## config.mk

```make
export PLATFORM = asap7
export DESIGN_NAME = mem_port_arbiter_flat
export DESIGN_NICKNAME = d
export VERILOG_FILES = /design/src/rtl/mem_port_arbiter_if.sv /design/src/rtl/mem_port_arbiter.sv /design/src/flat_wrapper.sv
export SDC_FILE = /design/constraint.sdc
export NUM_CORES = 1
export LEC_CHECK = 0
export ABC_AREA = 0
export BUFFER_PORTS_ARGS = -buffer_cell BUFx3_ASAP7_75t_R
export CORE_MARGIN = 1
export CORE_UTILIZATION = 46
export CORNER = TC
export CTS_BUF_LIST = BUFx8_ASAP7_75t_R
export DETAILED_ROUTE_END_ITERATION = 16
export PLACE_DENSITY = 0.8
export SLEW_MARGIN = 40
export SYNTH_ARGS = -nofsm -noshare
export SYNTH_HDL_FRONTEND = slang
export SYNTH_SLANG_ARGS = --single-unit
```

## constraint.sdc

```tcl
# times in ps, capacitances in fF
create_clock -name clk -period 242 [get_ports clk]
set_clock_uncertainty 15 [all_clocks]
set_input_delay 36.3 -clock clk [delete_from_list [all_inputs] [get_ports clk]]
set_output_delay 36.3 -clock clk [all_outputs]
set_load 2 [all_outputs]
```

## src/rtl/mem_port_arbiter_if.sv

```systemverilog
// rtl/mem_port_arbiter_if.sv - requester, memory and perf signals of the fetch/data memory port arbiter
interface mem_port_arbiter_if #(
    parameter int ADDR_W = 32,
    parameter int DATA_W = 32
);
    logic              if_req;
    logic [ADDR_W-1:0] if_addr;
    logic              if_done;
    logic [DATA_W-1:0] if_rdata;
    logic              if_stall;

    logic              dm_req;
    logic              dm_we;
    logic [ADDR_W-1:0] dm_addr;
    logic [DATA_W-1:0] dm_wdata;
    logic              dm_done;
    logic [DATA_W-1:0] dm_rdata;
    logic              dm_stall;

    logic              mem_en;
    logic              mem_we;
    logic [ADDR_W-1:0] mem_addr;
    logic [DATA_W-1:0] mem_wdata;
    logic [DATA_W-1:0] mem_rdata;

    logic [15:0]       perf_if_wait;
    logic [15:0]       perf_dm_wait;

    modport slave (
        input  if_req, if_addr, dm_req, dm_we, dm_addr, dm_wdata, mem_rdata,
        output if_done, if_rdata, if_stall, dm_done, dm_rdata, dm_stall,
        output mem_en, mem_we, mem_addr, mem_wdata, perf_if_wait, perf_dm_wait
    );

    modport master (
        output if_req, if_addr, dm_req, dm_we, dm_addr, dm_wdata, mem_rdata,
        input  if_done, if_rdata, if_stall, dm_done, dm_rdata, dm_stall,
        input  mem_en, mem_we, mem_addr, mem_wdata, perf_if_wait, perf_dm_wait
    );
endinterface

```

## src/rtl/mem_port_arbiter.sv

```systemverilog
// rtl/mem_port_arbiter.sv - fetch/data single-port memory arbiter; MEM_ARB_PERF_CNT_EN builds stall counters
module mem_port_arbiter #(
    parameter int ADDR_W     = 32,
    parameter int DATA_W     = 32,
    parameter int MEM_LAT    = 2,
    parameter int STARVE_MAX = 4
) (
    input  logic              clk,
    input  logic              reset,
    mem_port_arbiter_if.slave io_bus
);
    localparam int LAT_W = $clog2(MEM_LAT + 1);
    localparam int STV_W = $clog2(STARVE_MAX + 1);

    typedef enum logic [1:0] {IDLE, BUSY_IF, BUSY_DM} state_t;

    state_t             r_state;
    state_t             w_state_nxt;
    logic [LAT_W-1:0]   r_lat_cnt;
    logic [STV_W-1:0]   r_starve;
    logic               r_mem_en;
    logic               r_mem_we;
    logic [ADDR_W-1:0]  r_mem_addr;
    logic [DATA_W-1:0]  r_mem_wdata;
    logic [DATA_W-1:0]  r_if_rdata;
    logic [DATA_W-1:0]  r_dm_rdata;
    logic               w_force_if;
    logic               w_grant_dm;
    logic               w_grant_if;
    logic               w_if_done;
    logic               w_dm_done;

    assign w_force_if = io_bus.if_req && (r_starve == STV_W'(STARVE_MAX));
    assign w_grant_dm = (r_state == IDLE) && io_bus.dm_req && !w_force_if;
    assign w_grant_if = (r_state == IDLE) && io_bus.if_req && !w_grant_dm;

    always_ff @(posedge clk) begin
        if (reset) r_state <= IDLE;
        else       r_state <= w_state_nxt;
    end

    always_comb begin
        w_state_nxt = r_state;
        case (r_state)
            IDLE: begin
                if (w_grant_dm)      w_state_nxt = BUSY_DM;
                else if (w_grant_if) w_state_nxt = BUSY_IF;
            end
            BUSY_IF, BUSY_DM: if (r_lat_cnt == '0) w_state_nxt = IDLE;
            default:          w_state_nxt = IDLE;
        endcase
    end

    // A reset landing on the done cycle must still suppress the pulse.
    always_comb begin
        w_if_done = 1'b0;
        w_dm_done = 1'b0;
        if (!reset && r_lat_cnt == '0) begin
            w_if_done = (r_state == BUSY_IF);
            w_dm_done = (r_state == BUSY_DM);
        end
    end

    always_ff @(posedge clk) begin
        if (reset) begin
            r_lat_cnt   <= '0;
            r_starve    <= '0;
            r_mem_en    <= 1'b0;
            r_mem_we    <= 1'b0;
            r_mem_addr  <= '0;
            r_mem_wdata <= '0;
            r_if_rdata  <= '0;
            r_dm_rdata  <= '0;
        end else begin
            r_mem_en <= w_grant_dm || w_grant_if;
            if (w_grant_dm || w_grant_if) begin
                r_mem_we    <= w_grant_dm && io_bus.dm_we;
                r_mem_addr  <= w_grant_dm ? io_bus.dm_addr : io_bus.if_addr;
                r_mem_wdata <= w_grant_dm ? io_bus.dm_wdata : '0;
                r_lat_cnt   <= LAT_W'(MEM_LAT);
            end else if (r_lat_cnt != '0) begin
                r_lat_cnt <= r_lat_cnt - 1'b1;
            end
            if (w_if_done) r_if_rdata <= io_bus.mem_rdata;
            if (w_dm_done) r_dm_rdata <= r_mem_we ? '0 : io_bus.mem_rdata;
            if (w_grant_if || !io_bus.if_req)
                r_starve <= '0;
            else if (w_grant_dm && r_starve != STV_W'(STARVE_MAX))
                r_starve <= r_starve + 1'b1;
        end
    end

    assign io_bus.mem_en    = r_mem_en;
    assign io_bus.mem_we    = r_mem_we;
    assign io_bus.mem_addr  = r_mem_addr;
    assign io_bus.mem_wdata = r_mem_wdata;
    assign io_bus.if_done   = w_if_done;
    assign io_bus.dm_done   = w_dm_done;
    assign io_bus.if_rdata  = w_if_done ? io_bus.mem_rdata : r_if_rdata;
    assign io_bus.dm_rdata  = w_dm_done ? (r_mem_we ? '0 : io_bus.mem_rdata) : r_dm_rdata;
    assign io_bus.if_stall  = io_bus.if_req && !w_if_done;
    assign io_bus.dm_stall  = io_bus.dm_req && !w_dm_done;

`ifdef MEM_ARB_PERF_CNT_EN
    logic [15:0] r_perf_if_wait;
    logic [15:0] r_perf_dm_wait;

    always_ff @(posedge clk) begin
        if (reset) begin
            r_perf_if_wait <= '0;
            r_perf_dm_wait <= '0;
        end else begin
            if (io_bus.if_stall && r_perf_if_wait != 16'hFFFF) r_perf_if_wait <= r_perf_if_wait + 16'd1;
            if (io_bus.dm_stall && r_perf_dm_wait != 16'hFFFF) r_perf_dm_wait <= r_perf_dm_wait + 16'd1;
        end
    end

    assign io_bus.perf_if_wait = r_perf_if_wait;
    assign io_bus.perf_dm_wait = r_perf_dm_wait;
`else
    assign io_bus.perf_if_wait = '0;
    assign io_bus.perf_dm_wait = '0;
`endif
endmodule

```

## src/flat_wrapper.sv

```systemverilog
// flat-port wrapper written by rule: the top's interface ports become plain ports
module mem_port_arbiter_flat 
#(
    parameter int ADDR_W     = 32,
    parameter int DATA_W     = 32,
    parameter int MEM_LAT    = 2,
    parameter int STARVE_MAX = 4
)
  (clk, reset, io_bus_if_req, io_bus_if_addr, io_bus_dm_req, io_bus_dm_we, io_bus_dm_addr, io_bus_dm_wdata, io_bus_mem_rdata, io_bus_if_done, io_bus_if_rdata, io_bus_if_stall, io_bus_dm_done, io_bus_dm_rdata, io_bus_dm_stall, io_bus_mem_en, io_bus_mem_we, io_bus_mem_addr, io_bus_mem_wdata, io_bus_perf_if_wait, io_bus_perf_dm_wait);
  mem_port_arbiter_if #(.ADDR_W(ADDR_W), .DATA_W(DATA_W)) io_bus_i ();
  input  logic clk;
  input  logic reset;
  input wire logic [$bits(io_bus_i.if_req)-1:0] io_bus_if_req;
  input wire logic [$bits(io_bus_i.if_addr)-1:0] io_bus_if_addr;
  input wire logic [$bits(io_bus_i.dm_req)-1:0] io_bus_dm_req;
  input wire logic [$bits(io_bus_i.dm_we)-1:0] io_bus_dm_we;
  input wire logic [$bits(io_bus_i.dm_addr)-1:0] io_bus_dm_addr;
  input wire logic [$bits(io_bus_i.dm_wdata)-1:0] io_bus_dm_wdata;
  input wire logic [$bits(io_bus_i.mem_rdata)-1:0] io_bus_mem_rdata;
  output wire logic [$bits(io_bus_i.if_done)-1:0] io_bus_if_done;
  output wire logic [$bits(io_bus_i.if_rdata)-1:0] io_bus_if_rdata;
  output wire logic [$bits(io_bus_i.if_stall)-1:0] io_bus_if_stall;
  output wire logic [$bits(io_bus_i.dm_done)-1:0] io_bus_dm_done;
  output wire logic [$bits(io_bus_i.dm_rdata)-1:0] io_bus_dm_rdata;
  output wire logic [$bits(io_bus_i.dm_stall)-1:0] io_bus_dm_stall;
  output wire logic [$bits(io_bus_i.mem_en)-1:0] io_bus_mem_en;
  output wire logic [$bits(io_bus_i.mem_we)-1:0] io_bus_mem_we;
  output wire logic [$bits(io_bus_i.mem_addr)-1:0] io_bus_mem_addr;
  output wire logic [$bits(io_bus_i.mem_wdata)-1:0] io_bus_mem_wdata;
  output wire logic [$bits(io_bus_i.perf_if_wait)-1:0] io_bus_perf_if_wait;
  output wire logic [$bits(io_bus_i.perf_dm_wait)-1:0] io_bus_perf_dm_wait;
  assign io_bus_i.if_req = io_bus_if_req;
  assign io_bus_i.if_addr = io_bus_if_addr;
  assign io_bus_i.dm_req = io_bus_dm_req;
  assign io_bus_i.dm_we = io_bus_dm_we;
  assign io_bus_i.dm_addr = io_bus_dm_addr;
  assign io_bus_i.dm_wdata = io_bus_dm_wdata;
  assign io_bus_i.mem_rdata = io_bus_mem_rdata;
  assign io_bus_if_done = io_bus_i.if_done;
  assign io_bus_if_rdata = io_bus_i.if_rdata;
  assign io_bus_if_stall = io_bus_i.if_stall;
  assign io_bus_dm_done = io_bus_i.dm_done;
  assign io_bus_dm_rdata = io_bus_i.dm_rdata;
  assign io_bus_dm_stall = io_bus_i.dm_stall;
  assign io_bus_mem_en = io_bus_i.mem_en;
  assign io_bus_mem_we = io_bus_i.mem_we;
  assign io_bus_mem_addr = io_bus_i.mem_addr;
  assign io_bus_mem_wdata = io_bus_i.mem_wdata;
  assign io_bus_perf_if_wait = io_bus_i.perf_if_wait;
  assign io_bus_perf_dm_wait = io_bus_i.perf_dm_wait;
  mem_port_arbiter #(.ADDR_W(ADDR_W), .DATA_W(DATA_W), .MEM_LAT(MEM_LAT), .STARVE_MAX(STARVE_MAX)) u_core (.clk(clk), .reset(reset), .io_bus(io_bus_i));
endmodule
```

==> key figures <==
CTS
  – Worst skew pair latency: 63 ps
  – CTS tree: built
  – CTS Buf Count: 17
  – # H-tree levels: 4
  – Root Driver: BUFx8
  – Clk sinks: 137
  – Clock Pin Slew Worst Setup and Hold Paths: 17 ps
  – Clk buf depth: 2

Worst setup path
  – CP max stage delay: 63 ps
  – Crit. Startpoint: u_core.r_lat_cnt[0]
  – Critical Path End Type: output port
  – R2R Setup Slk: -53 ps
  – CP Cell Sequence: NAND2x1, OR4x2, BUFx6f, BUFx6f, NAND2x1, OA21x2, BUFx3
  – Worst endpoint data arrival time: 303 ps
  – Crit-path max FO: 6
  – Worst reg2reg endpoint: u_core.io_bus.mem_addr[10]
  – Crit path max-delay cell type: DFFHQNx1
  – Kind of critical path: flip-flop to output port
  – WP data required: 191 ps
  – Reg2Reg Depth: 9
  – CP Launch Type: flip-flop
  – Worst r2r src: u_core.r_state[0]

Logic synthesis
  – Avg Cell Area, Syn: 0.1312 um^2
  – Seq/Total Area, Yosys: 43.80%
  – Yosys Warn Count: 1
  – Cells after Synth: 695
  – Mapped Area: 91.20 um^2
  – Synth unique cells: 26
  – Seq cells post-synth: 137

Timing
  – Max-slew violations: 0
  – Fmax: 2.819 GHz
  – Setup Viol. Count Final: 197
  – Setup TNS: -10756 ps
  – Fin crit period: 354.7 ps
  – Final period util: 146.6%
  – Unrepaired setup endpoints after global routing: true
  – Worst slew pin tran: 234.2 ps
  – Fin. Hold Viols: 0
  – Worst slew margin: 26.82%
  – Setup ws final: -112.7 ps

Global route
  – First-pass GRT wire length: 4404 um
  – Vias in the first global route: 8511
  – GRT Total Usage: 13.33%
  – Total grt overflow: 0
  – Largest net degree at the start of global routing: 103

Route
  – Routed wire length: 3045 um
  – WL M3: 1474 um
  – Via count: 8978
  – DRC: 0
  – Via-to-Cell Ratio: 6.944
  – WL M4: 444 um
  – Antenna violation net count after detailed routing: 0
  – First drt pass iteration count: 4
  – DRT iter0 DRCs: 224
  – Detail-routed net length per standard cell: 2.355 um
  – Routed M2 length: 936 um

Floorplan
  – # IOs: 299
  – Initial Util: 47.17%
  – Core area: 193.3 um^2
  – Row Count: 51
  – Die Span X: 16.08 um
  – Die H: 16.08 um
  – Die area: 258.6 um^2

Min path
  – Hold Path End: u_core.r_if_rdata[21]
  – Number of cells on the worst hold path: 3
  – Hold Crit Class: input pin to flip-flop
  – Hold Crit Start: io_bus_mem_rdata[21]

Layout
  – Design area: 146.1 um^2
  – Layout net count: 1311
  – Final core utilization: 75.57%
  – Ant diodes: 0
  – Commonest non-fill, non-tap cell in the layout: BUFx3
  – Most frequent cells in the layout: BUFx3, BUFx2, DFFHQNx1
  – Filler Cell Count: 735
  – Syn-to-layout area delta: 60.21%
  – Share of cells above drive strength 1: 64.65%

Run status
  – Outcome: complete, but fails checks
  – Failing checks: negative setup slack

Power
  – Power density cells: 12760 mW/mm^2
  – Pwr Total: 0.001865 W
  – Maximum vdd ir drop: 6.291 mV
  – Static leakage: 165.9 nW

Place
  – HPWL after DPL: 1603 um
  – Port Buf Inserts: 266
  – Placed cell areas: 116.3 um^2
  – Routability Congestion: 0.5658

Flow run
  – Max_cap viols: 0
state kept, by name, indices dropped and copies added, names as in the netlist:
name,count
u_core.r_dm_rdata,32
u_core.io_bus.mem_wdata,32
u_core.r_starve,3
u_core.r_lat_cnt,2
u_core.io_bus.mem_addr,32
u_core.r_state,2
u_core.io_bus.mem_en,1
u_core.r_if_rdata,32
u_core.io_bus.mem_we,1
Yosys cell counts:
| cell | n | area (um^2) |
|---|---|---|
| OA31x2 | 2 | 0.4374 |
| NOR2x1 | 37 | 3.237 |
| TIELOx1 | 1 | 0.04374 |
| AND5x2 | 1 | 0.2916 |
| INVx1 | 74 | 3.237 |
| OR4x1 | 3 | 0.3062 |
| OR3x1 | 1 | 0.08748 |
| AND3x2 | 1 | 0.1021 |
| AO221x2 | 32 | 5.132 |
| OR2x2 | 32 | 2.799 |
| AND3x1 | 67 | 5.861 |
| AOI21x1 | 1 | 0.1166 |
| AO21x1 | 4 | 0.3499 |
| DFFHQNx1 | 137 | 39.95 |
| BUFx6f | 5 | 0.7290 |
| OA211x2 | 34 | 3.966 |
| AND4x1 | 32 | 3.266 |
| BUFx3 | 11 | 0.9623 |
| XOR2x2 | 1 | 0.1604 |
| NAND2x1 | 36 | 3.149 |
| AND2x2 | 5 | 0.4374 |
| NAND3x1 | 1 | 0.1604 |
| OA21x2 | 65 | 6.634 |
| AO32x1 | 33 | 3.849 |
| BUFx4f | 4 | 0.4666 |
| BUFx2 | 75 | 5.468 |
worst max-delay path by stage:
stage	end	slack (ps)	depth (start not counted)
global placement	io_bus_if_rdata[28]	-46	6
global route	io_bus_if_rdata[15]	-123	7
CTS	io_bus_if_rdata[7]	-110	7
finish	io_bus_if_rdata[15]	-113	7
detailed placement	io_bus_if_rdata[25]	-52	6
floorplan	io_bus_if_rdata[13]	-25	6
routing by layer:
metal / track usage (%) / vias up / share of wire, %
M1: - / 3341 / -
M2: 25.77 / 4631 / 31
M3: 26.51 / 823 / 48
M4: 7.229 / 183 / 15
M5: 5.846 / 0 / 6.2
M6: 0 / 0 / 0
M7: 0 / - / 0
cell families after synthesis:
kind of cell	count (synthesis)	share of synthesized area, %
and+or+nand+nor	216	21.60
DFF	137	43.80
xor gates and xnor gates	1	0.1759
buffers and inverters	169	11.91
other	1	0.04796
AOI/OAI and AO/OA	171	22.46
power by group:
| part | total (W) | internal (W) | switching, W |
|---|---|---|---|
| logic | 0.000546 | 0.000310 | 0.000236 |
| clock network | 0.000563 | 0.000279 | 0.000285 |
| registers | 0.000755 | 0.000737 | 0.0000183 |
| total | 0.00186 | 0.00133 | 0.000539 |
critical path: cells and delay by family, from the launching register on:
family | cells | cell delay (ps)
AO/OA/AOI/OAI | 1 | 25
buffers and inverters | 3 | 70
flip-flops | 1 | 63
AND/OR/NAND/NOR | 3 | 81
layout make-up:
type / instances / area (um^2) / share of cell area [%]
Multi-Input combinational cell: 389 / 42.66 / 29.20
Timing Repair Buffer: 527 / 51.47 / 35.23
Sequential cell: 137 / 39.95 / 27.34
Clock inverter: 14 / 1.210 / 0.8283
Clock buffer: 18 / 3.149 / 2.155
Tap cell: 102 / 2.974 / 2.036
Inverter: 74 / 3.295 / 2.255
Tie cell: 32 / 1.400 / 0.9580
stage by stage:
step | cells | hold slack [ps] | setup slack, ps
final | 1293 | 8.518 | -112.7
after global routing | 1293 | 4.200 | -123.4
after CTS | 1282 | 3.734 | -110.4
after detailed placement | 1035 | 47.19 | -51.53
after global placement | 1035 | 46.87 | -46.20
after floorplan | 726 | 16.01 | -25.35
timing repair:
item / 4_1_cts / 5_1_grt
pin swaps: 69 / 58
setup buffers: 25 / 13
hold buffers: 165 / 0
endpoints found under the setup margin: 171 / 201
hold endpoints to repair: 127 / 0
gates cloned: 26 / 8
resized for setup: 129 / 49
No activity file was read; power rests on OpenSTA's default activity.
